<file path="config.mk">
export PLATFORM = asap7
export DESIGN_NAME = bullet_pool
export DESIGN_NICKNAME = d
export VERILOG_FILES = /design/src/rtl/bullet_pool.sv
export SDC_FILE = /design/constraint.sdc
export NUM_CORES = 1
export LEC_CHECK = 0
export ABC_AREA = 1
export ABC_CLOCK_PERIOD_IN_PS = 810
export BUFFER_PORTS_ARGS = -buffer_cell BUFx4_ASAP7_75t_R
export CAP_MARGIN = 30
export CORE_MARGIN = 1
export CORE_UTILIZATION = 28
export CORNER = BC
export DETAILED_ROUTE_END_ITERATION = 12
export GPL_TIMING_DRIVEN = 0
export HOLD_SLACK_MARGIN = 5.0
export PLACE_DENSITY = 0.51
export SYNTH_ARGS = -nofsm -noshare
export SYNTH_HDL_FRONTEND = slang
export SYNTH_SLANG_ARGS = --single-unit
</file>
<file path="constraint.sdc">
# times in ps, capacitances in fF
create_clock -name pixel_clk -period 810 [get_ports pixel_clk]
set_input_delay 0 -clock pixel_clk [delete_from_list [all_inputs] [get_ports pixel_clk]]
set_output_delay 0 -clock pixel_clk [all_outputs]
set_load 0.5 [all_outputs]
</file>
<file path="src/rtl/bullet_pool.sv">
// Multi-slot player projectile engine: per-slot bullet state updated once per frame,
// with fire cooldown, collision kills, bounding-box outputs and a registered pixel overlay.
module bullet_pool #(
  parameter int          NUM_BULLETS     = 4,
  parameter int          HRES            = 640,
  parameter int          VRES            = 480,
  parameter int          BULLET_W        = 4,
  parameter int          BULLET_H        = 12,
  parameter int          BULLET_SPEED    = 8,
  parameter int          SPAWN_Y         = 400,
  parameter int          COOLDOWN_FRAMES = 8,
  parameter logic [23:0] COLOR           = 24'hFFFF00
) (
  input  logic                    pixel_clk,
  input  logic                    rst,
  input  logic                    fsync,
  input  logic                    fire,
  input  logic signed [11:0]      player_x,
  input  logic [NUM_BULLETS-1:0]  hit,
  input  logic signed [11:0]      hpos,
  input  logic signed [11:0]      vpos,
  output logic [7:0]              pixel [0:2],
  output logic [NUM_BULLETS-1:0]  bullet_active,
  output logic signed [11:0]      bullet_left   [NUM_BULLETS],
  output logic signed [11:0]      bullet_right  [NUM_BULLETS],
  output logic signed [11:0]      bullet_top    [NUM_BULLETS],
  output logic signed [11:0]      bullet_bottom [NUM_BULLETS],
  output logic                    fire_ack
);

  localparam int                 CD_W     = $clog2(COOLDOWN_FRAMES + 1);
  localparam logic signed [11:0] SPEED_S  = 12'(BULLET_SPEED);
  localparam logic signed [11:0] SPAWN_S  = 12'(SPAWN_Y);
  localparam logic signed [11:0] W_M1     = 12'(BULLET_W - 1);
  localparam logic signed [11:0] H_M1     = 12'(BULLET_H - 1);
  localparam logic signed [12:0] HALF_W   = 13'(BULLET_W / 2);
  localparam logic signed [12:0] MAX_LEFT = 13'(HRES - BULLET_W);
  localparam logic [CD_W-1:0]    CD_LOAD  = CD_W'(COOLDOWN_FRAMES - 1);

  // Widened to 13 bits so a very negative player_x cannot wrap before the clamp.
  function automatic logic signed [11:0] clamp_left(input logic signed [11:0] x);
    logic signed [12:0] l;
    l = {x[11], x} - HALF_W;
    if (l < 13'sd0)
      clamp_left = 12'sd0;
    else if (l > MAX_LEFT)
      clamp_left = MAX_LEFT[11:0];
    else
      clamp_left = l[11:0];
  endfunction

  logic [NUM_BULLETS-1:0] active_p0;
  logic signed [11:0]     left_p0 [NUM_BULLETS];
  logic signed [11:0]     top_p0  [NUM_BULLETS];
  logic                   fire_pend_p0;
  logic [NUM_BULLETS-1:0] hit_pend_p0;
  logic [CD_W-1:0]        cooldown_p0;
  logic                   fire_ack_p0;
  logic                   pix_on_p1;

  logic [NUM_BULLETS-1:0] act_n;
  logic signed [11:0]     left_n [NUM_BULLETS];
  logic signed [11:0]     top_n  [NUM_BULLETS];
  logic [CD_W-1:0]        cd_n;
  logic                   spawn;
  logic                   pix_hit;

  // Frame update: kills and motion first, so a slot freed this frame can take the spawn.
  always_comb begin
    act_n = active_p0;
    cd_n  = cooldown_p0;
    spawn = 1'b0;
    for (int i = 0; i < NUM_BULLETS; i++) begin
      left_n[i] = left_p0[i];
      top_n[i]  = top_p0[i];
      if (active_p0[i]) begin
        if (hit_pend_p0[i] || hit[i])
          act_n[i] = 1'b0;
        else if (top_p0[i] < SPEED_S)
          act_n[i] = 1'b0;
        else
          top_n[i] = top_p0[i] - SPEED_S;
      end
    end
    if (cooldown_p0 != '0)
      cd_n = cooldown_p0 - 1'b1;
    if ((fire_pend_p0 || fire) && (cooldown_p0 == '0)) begin
      for (int i = 0; i < NUM_BULLETS; i++) begin
        if (!spawn && !act_n[i]) begin
          spawn     = 1'b1;
          act_n[i]  = 1'b1;
          left_n[i] = clamp_left(player_x);
          top_n[i]  = SPAWN_S;
        end
      end
    end
    if (spawn)
      cd_n = CD_LOAD;
  end

  always_ff @(posedge pixel_clk) begin
    if (rst) begin
      active_p0    <= '0;
      fire_pend_p0 <= 1'b0;
      hit_pend_p0  <= '0;
      cooldown_p0  <= '0;
      fire_ack_p0  <= 1'b0;
      pix_on_p1    <= 1'b0;
    end else begin
      pix_on_p1 <= pix_hit;
      if (fsync) begin
        active_p0    <= act_n;
        cooldown_p0  <= cd_n;
        fire_ack_p0  <= spawn;
        fire_pend_p0 <= 1'b0;
        hit_pend_p0  <= '0;
      end else begin
        fire_ack_p0 <= 1'b0;
        if (fire)
          fire_pend_p0 <= 1'b1;
        hit_pend_p0 <= hit_pend_p0 | (hit & active_p0);
      end
    end
  end

  // Position registers are only meaningful while the matching active bit is set.
  always_ff @(posedge pixel_clk) begin
    if (fsync) begin
      for (int i = 0; i < NUM_BULLETS; i++) begin
        left_p0[i] <= left_n[i];
        top_p0[i]  <= top_n[i];
      end
    end
  end

  always_comb begin
    pix_hit = 1'b0;
    for (int i = 0; i < NUM_BULLETS; i++) begin
      if (active_p0[i]) begin
        bullet_left[i]   = left_p0[i];
        bullet_right[i]  = left_p0[i] + W_M1;
        bullet_top[i]    = top_p0[i];
        bullet_bottom[i] = top_p0[i] + H_M1;
      end else begin
        bullet_left[i]   = 12'sd0;
        bullet_right[i]  = 12'sd0;
        bullet_top[i]    = 12'sd0;
        bullet_bottom[i] = 12'sd0;
      end
      if (active_p0[i] && hpos >= bullet_left[i] && hpos <= bullet_right[i] &&
          vpos >= bullet_top[i] && vpos <= bullet_bottom[i])
        pix_hit = 1'b1;
    end
  end

  // Pixel stage: one cycle behind hpos/vpos.
  assign pixel[0]      = pix_on_p1 ? COLOR[23:16] : 8'h00;
  assign pixel[1]      = pix_on_p1 ? COLOR[15:8]  : 8'h00;
  assign pixel[2]      = pix_on_p1 ? COLOR[7:0]   : 8'h00;
  assign bullet_active = active_p0;
  assign fire_ack      = fire_ack_p0;

endmodule

</file>
==> impl_metrics.csv, run 1 <==
group,metric,value,unit
layout,fillCellCount,3046,
placed_design,routabilityCongestion,0.5659,
synth,ys.flop_type,"DFFHQNx1",
route,wl,5268,um
setup_path,cp.required,848,ps
die,ioPinCount,265,
placed_design,placed_cells,2026,
setup_path,critical_path_class,"register to register",
synth,async_flop_share,0,%
die,core-area,591.8,sq um
setup_path,arrival,353,ps
setup_path,slowest_delay,40,ps
power_and_ir_drop,p_per_area,3764,mW/mm^2
setup_path,cp.buffers_inverters,4,
clock_tree,root_buffer,"BUFx8",
clock_tree,cts_max_level,3,
synth,synth.distinct_cells,45,
route,ant_nets,0,
sta,worst_pin_slew,90.43,ps
global_route,grt_start_max_net_pins,19,
die,dieArea,697.8,sq um
power_and_ir_drop,leakagePower,137.8,nW
synth,synth-seq-cells,91,
layout,seq_area,26.54,sq um
sta,fin_crit_sh,38.85,%
die,row_count,90,
sta,drv_slew,0,
sta,fmax,3178,MHz
setup_path,crit_family,"compound AO/OA/AOI/OAI gates",
clock_tree,cts_tree,"done",
global_route,grt_usage,8.914,%
synth,synth_top_area_share,15.90,%
clock_tree,clk_transition_reported_paths,17,ps
sta,finClkSkew,3.671,ps
synth,post_synth.cell_area_avg,0.1044,sq um
clock_tree,cts_resized,0,
die,chipWidth,26.42,um
layout,multi_input_area,118.9,sq um
sta,hold_viol,0,
sta,fin_tns_setup,0,ps
layout,finalNonFillerCells,2074,
hold_path,hold_path.class,"primary input to register",
route,drc,0,
sta,setup_viol,0,
layout,num_antenna_cells,0,
route,first_iter_violations,195,
synth,synth_top_area_cell,"DFFHQNx1",
layout,final_cell_mix,"NOR2x1, BUFx4, INVx1, NAND2x1, BUFx2",
route,avgViaCountPerCell,6.843,
sta,min_period,314.7,ps
synth,syn_inst,1599,
layout,drive_above_1_share,33.95,%
setup_path,endpoint_kind,"register",
route,dr.pass1.iters,6,
synth,ys_seq_area_share,15.90,%
global_route,overflow,0,
die,dieHeight,26.42,um
synth,yosys_warnings,1,
layout,final_common_cell,"NOR2x1",
power_and_ir_drop,ir_drop,1.338,mV
run,maxCapViolations,0,
placed_design,hpwlAfterDp,4526,um
clock_tree,clock_path_buffers,2,
clock_tree,cts_num_sinks,91,
sta,rsz0062_at_grt,"no",
placed_design,placement.io_buffers,212,
setup_path,crit_chain,"BUFx6f -> AOI21x1 -> NAND2x2 -> NOR2x2 -> NAND2x2 -> NOR2x2 -> NAND3x2 -> OAI21x1 -> OAI21x1 -> INVx1 -> OAI21x1 -> OAI21x1 -> AOI21x1 -> OAI21x1 -> BUFx2 -> AOI21x1 -> BUFx2",
clock_tree,clock_latency,45,ps
setup_path,cp_slowest_cell,"DFFHQNx1",
layout,nNetsFinal,1933,
setup_path,cpMostUsedCell,"OAI21x1",
setup_path,crit_fanout,7,
route,vias,14192,
setup_path,cp-start-kind,"register",
global_route,grt_pass1_vias,13054,
layout,area_growth,20.53,%
synth,yosys-top-cells-area,"DFFHQNx1, NOR2x1, NAND2x1",
synth,synth_area,166.9,sq um
status,status,"finished, final reports clean",
clock_tree,cts_made_buffers,9,
die,initial_utilization,28.21,%
sta,timing.hold.ws,9.638,ps
global_route,grt_pass1_wl,7618,um
sta,max_slew_margin,71.74,%
route,wl_per_cell,2.540,um
==> per-stage QoR <==
stage | area (sq um) | setup slack [ps] | total power, mW | utilization, %
final | 201.2 | 495.3 | 0.7573 | 34.00
after floorplan | 168.5 | 536.3 | 0.5346 | -
after global placement | 195.3 | 514.7 | 0.5900 | 33.01
after CTS | 201.2 | 496.2 | 0.7598 | 34.00
after detailed placement | 195.3 | 514.1 | 0.5922 | 33.01
after global routing | 201.2 | 482.5 | 0.7816 | 34.00
==> synth_stat cells, types with 2 or more instances <==
master,n
NOR2x1,277
INVx1,201
NAND2x1,169
BUFx2,130
AO21x1,109
AOI21x1,109
OAI21x1,96
DFFHQNx1,91
AND2x2,74
AND3x1,45
XOR2x2,45
OA21x2,30
NAND3x1,24
MAJx2,23
BUFx3,17
AO32x1,15
NOR3x1,14
OR4x1,14
NAND2x2,12
INVx2,11
AOI22x1,10
OAI22x1,9
OR3x1,9
NOR2x2,8
AND4x1,7
BUFx6f,6
OA22x2,6
OR2x2,6
AOI211x1,5
OA211x2,5
OR5x1,5
AND5x1,2
AOI221x1,2
NAND3x2,2
==> area by class of cell <==
cell class,count,share of cell area (%)
clock buffers,11,1.217
plain buffers,155,5.993
multi-input cells,1140,59.08
well taps,180,2.609
inverters,212,4.689
tie cells,36,0.7827
flip-flops and latches,91,13.19
clock inverters,5,0.5290
repair buffers,244,11.91
==> cell families after synthesis <==
family	Yosys count	synth area share (%)
adder cells (fa/ha/maj)	23	1.808
AO/OA/AOI/OAI	398	26.45
other	1	0.02620
XOR/XNOR	47	4.524
buffers and inverters	367	12.87
flip-flops	91	15.90
AND/OR/NAND/NOR	672	38.42
==> worst reg2reg max path: stages, from the launching register on <==
cell	delay, ps
DFFHQNx1	40
BUFx6f	17
AOI21x1	17
NAND2x2	20
NOR2x2	15
NAND2x2	19
NOR2x2	23
NAND3x2	28
OAI21x1	21
OAI21x1	17
INVx1	10
OAI21x1	10
OAI21x1	10
AOI21x1	15
OAI21x1	10
BUFx2	15
AOI21x1	7
BUFx2	14
==> what timing repair did <==
item	CTS	global route
endpoints found under the hold margin	36	0
hold buffers	32	0
setup buffers	0	0
==> report_power, final <==
| part | switching, mW | leakage [nW] | total, mW | internal [mW] |
|---|---|---|---|---|
| logic | 0.187 | 122 | 0.330 | 0.142 |
| registers | 0.0385 | 13.2 | 0.259 | 0.221 |
| clock network | 0.0782 | 2.84 | 0.168 | 0.0898 |
==> layer usage <==
layer | vias to the layer above | global-route usage (%) | routed length [um]
M6 | 0 | 0 | 0
M5 | 0 | 1.920 | 147
M7 | - | 0 | 0
M1 | 5628 | - | -
M4 | 160 | 2.666 | 439
M3 | 773 | 18.40 | 2558
M2 | 7631 | 20.15 | 2123
==> registers in the layout (all words and copies together), names as in the netlist <==
signal	cells
left_p0	40
top_p0	36
hit_pend_p0	4
fire_ack	1
pix_on_p1	1
fire_pend_p0	1
bullet_active	4
cooldown_p0	4
==> final timing paths <==
| path | to | start | slack [ps] | depth (start not counted) |
|---|---|---|---|---|
| max | pix_on_p1$_SDFF_PP0_ | left_p0[3][0]$_DFFE_PP_ | 495 | 17 |
| min | left_p0[3][6]$_DFFE_PP_ | player_x[6] | 10 | 5 |
| max reg2reg | pix_on_p1$_SDFF_PP0_ | left_p0[3][0]$_DFFE_PP_ | 495 | 17 |
| min reg2reg | cooldown_p0[3]$_SDFFE_PP0P_ | cooldown_p0[3]$_SDFFE_PP0P_ | 44 | 2 |
No activity file was read; power rests on OpenSTA's default activity.
==> run 2: changes to the inputs <==
Settings changed: ABC_AREA 1 to 0, ABC_CLOCK_PERIOD_IN_PS 810 to 265, PLACE_DENSITY 0.51 to 0.53.
Clock period 810 ps to 265 ps, I/O delays scaled along.
==> impl_metrics.csv, run 2 <==
group,metric,value,unit
setup_path,cp.buffers_inverters,0,
sta,max_slew_margin,72.46,%
route,vias,16034,
setup_path,cpMostUsedCell,"AND3x4",
layout,fillCellCount,3104,
layout,seq_area,26.64,sq um
sta,setup_viol,22,
synth,yosysMostFrequentCell,"BUFx2",
setup_path,reg2reg_to,"pix_on_p1$_SDFF_PP0_",
global_route,grt_pass1_wl,8560,um
layout,final_common_cell,"BUFx4",
die,dieArea,692.2,sq um
clock_tree,clock_latency,44,ps
die,dieHeight,26.31,um
clock_tree,root_buffer,"BUFx8",
route,ant_nets,0,
sta,worst_pin_slew,88.14,ps
sta,rsz0062_at_grt,"yes",
setup_path,cp_slowest_cell,"DFFHQNx1",
setup_path,rrSetupSlack,-23,ps
sta,fin_crit_sh,108.8,%
setup_path,crit_chain,"OR4x2 -> OR3x1 -> AND3x4 -> XNOR2x2 -> AND3x4 -> AND5x1 -> OA31x2 -> AO33x2 -> AO222x2",
setup_path,critical_path_class,"register to register",
clock_tree,clock_path_buffers,2,
layout,largest_register,"left_p0",
run,maxCapViolations,0,
sta,drv_slew,0,
sta,finClkSkew,2.680,ps
synth,async_flop_share,0,%
global_route,grt_usage,10.11,%
synth,ys_seq_area_share,16.04,%
route,wl,6083,um
clock_tree,cts_max_level,3,
layout,top_regs,"left_p0 (40), top_p0 (36)",
status,status,"finished with violations",
global_route,use_m2,23.04,%
sta,min_period,288.4,ps
route,drc,0,
synth,syn_inst,1532,
sta,setup_ws,-23.39,ps
global_route,top_usage_layer,"M2",
placed_design,placed_cells,1961,
clock_tree,cts_tree,"done",
die,initial_utilization,28.40,%
power_and_ir_drop,leakagePower,154.9,nW
layout,area_growth,26.31,%
setup_path,crit_family,"simple AND/OR/NAND/NOR gates",
placed_design,hpwlAfterDp,4875,um
clock_tree,cts_made_buffers,9,
hold_path,hold_path.class,"primary input to register",
synth,ys.flop_type,"DFFHQNx1",
layout,nNetsFinal,1932,
setup_path,cp-start-kind,"register",
route,avgViaCountPerCell,7.742,
setup_path,cp.required,302,ps
die,ioPinCount,265,
synth,synth_area,165.5,sq um
layout,multi_input_area,119.1,sq um
placed_design,routabilityCongestion,0.5860,
layout,finalNonFillerCells,2071,
die,row_count,89,
setup_path,crit_fanout,5,
clock_tree,clk_transition_reported_paths,15,ps
hold_path,min_from,"player_x[11]",
global_route,use_m4,3.144,%
setup_path,r2r-start,"left_p0[1][7]$_DFFE_PP_",
setup_path,worstRegToRegCells,9,
synth,synthTopCellsByCount,"BUFx2, NOR2x1, AO21x1, INVx1, DFFHQNx1",
global_route,grt_start_max_net_pins,17,
die,chipWidth,26.31,um
setup_path,endpoint_kind,"register",
synth,synth_top_area_cell,"DFFHQNx1",
synth,post_synth.cell_area_avg,0.1080,sq um
layout,drive_above_1_share,48.02,%
synth,synth.distinct_cells,41,
layout,num_antenna_cells,0,
setup_path,slowest_delay,42,ps
placed_design,placement.io_buffers,216,
synth,synth-seq-cells,91,
global_route,use_m3,20.54,%
clock_tree,cts_num_sinks,91,
route,dr.pass1.iters,4,
route,first_iter_violations,342,
setup_path,path_depth,9,
power_and_ir_drop,ir_drop,5.440,mV
setup_path,arrival,326,ps
synth,synth_top_area_share,16.04,%
layout,largest_reg_flops,40,
global_route,overflow,0,
power_and_ir_drop,p_per_area,13010,mW/mm^2
die,core-area,582.6,sq um
sta,hold_viol,0,
layout,final_cell_mix,"BUFx4, BUFx2, NOR2x1, AO21x1, INVx1",
hold_path,whs_endpoint,"left_p0[1][9]$_DFFE_PP_",
hold_path,whs_path_depth,5,
placed_design,pre_cts_ws,-58.41,ps
status,violations,"negative setup slack",
global_route,grt_pass1_vias,14092,
synth,yosys-top-cells-area,"DFFHQNx1, BUFx2, NOR2x1",
sta,fmax,3468,MHz
route,wl_per_cell,2.937,um
synth,yosys_warnings,1,
[run 2: changes by cell type after synthesis, moves of 53 or more]
cell,previous run,this run
BUFx2,130,202
OR3x1,9,82
OAI21x1,96,34
NAND2x1,169,64
NOR2x1,277,161
INVx1,201,127
AOI21x1,109,31
OR2x2,6,59
[run 2: layout make-up]
class | instances | area share (%)
Sequential cell | 91 | 12.75
Timing Repair Buffer | 312 | 14.52
Tie cell | 36 | 0.7534
Inverter | 127 | 2.707
Multi-Input combinational cell | 1104 | 56.98
Tap cell | 178 | 2.483
Clock inverter | 3 | 0.2372
Clock buffer | 13 | 1.221
Buffer | 207 | 8.350
[run 2: how the worst max path moves through the flow]
| stage | startpoint | end | slack [ps] |
|---|---|---|---|
| after floorplan | top_p0[3][6]$_DFFE_PP_ | pix_on_p1$_SDFF_PP0_ | -16 |
| after global placement | bullet_active[0]$_SDFFE_PP0P_ | pix_on_p1$_SDFF_PP0_ | -58 |
| after detailed placement | bullet_active[0]$_SDFFE_PP0P_ | pix_on_p1$_SDFF_PP0_ | -58 |
| after CTS | top_p0[1][3]$_DFFE_PP_ | pix_on_p1$_SDFF_PP0_ | -22 |
| after global routing | top_p0[3][5]$_DFFE_PP_ | pix_on_p1$_SDFF_PP0_ | -25 |
| final | left_p0[1][7]$_DFFE_PP_ | pix_on_p1$_SDFF_PP0_ | -23 |
[run 2: timing repair]
action,CTS,global route
hold buffers,24,0
setup buffers,29,40
setup endpoints to repair,78,42
pin swaps,21,31
endpoints found under the hold margin,37,0
resized for setup,66,43
gates cloned,1,2
[run 2: cells by family after synthesis]
| logic type | synth area share (%) |
|---|---|
| AO/OA/AOI/OAI | 28.23 |
| AND/OR/NAND/NOR | 33.53 |
| adder cells (fa/ha/maj) | 2.538 |
| flip-flops | 16.04 |
| other | 0.02643 |
| buffers and inverters | 12.66 |
| XOR/XNOR | 6.979 |
[run 2: where the power goes]
group	total, mW	internal (mW)	switching, mW	leakage [nW]
clock network	0.482	0.268	0.215	2.54
logic	1.50	0.728	0.772	139
registers	0.737	0.672	0.0656	13.5
[run 2: per-stage QoR]
step           setup TNS [ps]  util [%]  hold slack [ps]  instance area [sq um]  power [mW]
6_report               -144.7     35.87            6.398                  209.0       2.720
3_5_place_dp            -1777     33.44            22.50                  194.8       2.153
2_1_floorplan          -34.48         -            2.831                  167.6       1.878
3_3_place_gp            -1767     33.44            22.42                  194.8       2.149
4_1_cts                -143.8     35.04            5.832                  204.1       2.692
5_1_grt                -292.5     35.87            6.519                  209.0       2.792
[run 2: worst register-to-register path, stage delays in order (launching register included)]
cell and delay [ps]:
DFFHQNx1 42, OR4x2 40, OR3x1 32, AND3x4 25, XNOR2x2 21, AND3x4 21, AND5x1 33, OA31x2 25
AO33x2 23, AO222x2 19
[run 2: routing by layer]
metal	wire (um)	vias up
M1	-	5944
M2	2374	8785
M3	2932	1120
M4	598	185
M5	178	0
M6	0	0
M7	0	-
==> run 3: changes to the inputs <==
Settings changed: CORE_UTILIZATION 28 to 52, PLACE_DENSITY 0.53 to 0.83.
==> impl_metrics.csv, run 3 (synthesis gave the netlist of run 2 again) <==
group,metric,value,unit
status,status,"finished with violations",
status,violations,"negative setup slack",
placed_design,placed_cells,1913,
sta,max_slew_margin,74.20,%
die,initial_utilization,53.07,%
placed_design,routabilityCongestion,0.6381,
placed_design,dpl_cell_area,193.4,sq um
die,chipWidth,19.84,um
sta,fmax,3518,MHz
route,wl_m4,829,um
layout,postLayoutCellArea,205.4,sq um
hold_path,whs_endpoint,"bullet_active[1]$_SDFFE_PP0P_",
layout,final_common_cell,"BUFx4",
die,ioPinCount,265,
run,maxCapViolations,0,
sta,drv_slew,0,
setup_path,arrival,336,ps
route,avgViaCountPerCell,8.030,
clock_tree,root_buffer,"BUFx4",
clock_tree,clk_transition_reported_paths,23,ps
route,ant_nets,0,
sta,min_period,284.2,ps
clock_tree,cts_tree,"done",
setup_path,r2r-start,"top_p0[3][4]$_DFFE_PP_",
route,vias,16237,
clock_tree,cts_max_level,3,
setup_path,cp.required,316,ps
sta,setup_ws,-19.25,ps
clock_tree,clock_latency,53,ps
setup_path,endpoint_kind,"register",
setup_path,worstRegToRegCells,10,
layout,finalNonFillerCells,2022,
setup_path,crit_fanout,10,
global_route,grt_pass1_wl,7367,um
setup_path,cp-start-kind,"register",
sta,hold_viol,0,
route,m2Wirelength,1587,um
clock_tree,cts_num_sinks,91,
sta,worst_pin_slew,82.55,ps
setup_path,critical_path_class,"register to register",
setup_path,rrSetupSlack,-19,ps
sta,finClkSkew,4.051,ps
sta,fin_crit_sh,107.3,%
route,first_iter_violations,456,
route,dr.pass1.iters,4,
layout,area_growth,24.15,%
route,wl_m3,2420,um
global_route,grt_usage,14.84,%
route,drc,0,
layout,final_core_util,65.89,%
global_route,grt_pass1_vias,13927,
placed_design,placement.io_buffers,216,
clock_tree,cts_made_buffers,9,
layout,largest_register,"left_p0",
layout,largest_reg_flops,40,
clock_tree,clock_path_buffers,2,
die,row_count,65,
power_and_ir_drop,p_total,2.636,mW
layout,num_antenna_cells,0,
hold_path,hold_path.class,"primary input to register",
layout,drive_above_1_share,47.67,%
die,dieArea,393.5,sq um
sta,fin_tns_setup,-55.50,ps
setup_path,reg2reg_to,"pix_on_p1$_SDFF_PP0_",
layout,top_regs,"left_p0 (40), top_p0 (36)",
placed_design,hpwlAfterDp,3996,um
layout,fillCellCount,1696,
sta,rsz0062_at_grt,"yes",
global_route,grt_start_max_net_pins,17,
route,wl,5053,um
power_and_ir_drop,leakagePower,151.1,nW
hold_path,min_from,"rst",
layout,final_cell_mix,"BUFx4, BUFx2, NOR2x1, AO21x1, INVx1",
power_and_ir_drop,p_per_area,12830,mW/mm^2
power_and_ir_drop,ir_drop,4.051,mV
die,dieHeight,19.84,um
sta,setup_viol,6,
global_route,overflow,0,
route,wl_per_cell,2.499,um
hold_path,whs_path_depth,5,
die,core-area,311.8,sq um
layout,nNetsFinal,1931,
[run 3: report_power, final]
part | internal, mW | switching (mW) | leakage, nW
Clock | 0.227 | 0.207 | 2.14
Combinational | 0.723 | 0.749 | 135
Sequential | 0.668 | 0.0621 | 13.5
Total | 1.62 | 1.02 | 151
[run 3: cell type report]
type                       instances  area [sq um]  share of cell area, %
tie                               36         1.575                 0.7665
buffer                           207         16.55                  8.055
multi-input combinational       1104         118.8                  57.85
inverter                         127         5.642                  2.747
timing repair buffer             311         29.98                  14.59
sequential                        91         26.62                  12.96
tap                              130         3.791                  1.845
clock inverter                     2        0.2187                 0.1065
clock buffer                      14         2.216                  1.079
[run 3: worst max-delay path, stage by stage, from the launching register on]
cell and delay (ps):
DFFHQNx1 41, BUFx6f 18, OR5x1 34, OR3x1 25, OR2x2 20, AND3x2 16, OR2x2 20, OA211x2 26
OR5x1 30, MAJx2 21, AO222x2 29
[run 3: metrics by stage]
step / hold WS [ps] / worst slack [ps]
after floorplan: 2.831 / -16.12
after global placement: 22.75 / -47.51
after detailed placement: 22.78 / -47.68
after CTS: 5.717 / -20.76
after global routing: 6.510 / -22.63
final: 6.944 / -19.25
[run 3: repair_timing]
item | in CTS | in global routing
cloned | 0 | 0
pin swaps | 15 | 19
setup endpoints to repair | 68 | 33
setup buffers | 25 | 30
hold buffers | 40 | 0
resized for setup | 44 | 32
hold endpoints to repair | 55 | 0
[run 3: metal layers]
metal	vias up	GRT usage, %	share of wire [%]
M5	6	3.598	4.1
M2	8455	34.47	31
M1	5941	-	-
M6	0	0	0.14
M7	-	0	0
M3	1597	30.21	48
M4	238	3.495	16
[run 3: worst max-delay path by stage]
stage,from,end,slack [ps],cells past startpoint
CTS,top_p0[2][4]$_DFFE_PP_,pix_on_p1$_SDFF_PP0_,-21,10
global placement,bullet_active[1]$_SDFFE_PP0P_,pix_on_p1$_SDFF_PP0_,-48,11
floorplan,top_p0[3][6]$_DFFE_PP_,pix_on_p1$_SDFF_PP0_,-16,10
finish,top_p0[3][4]$_DFFE_PP_,pix_on_p1$_SDFF_PP0_,-19,10
global route,left_p0[1][1]$_DFFE_PP_,pix_on_p1$_SDFF_PP0_,-23,11
detailed placement,bullet_active[1]$_SDFFE_PP0P_,pix_on_p1$_SDFF_PP0_,-48,11
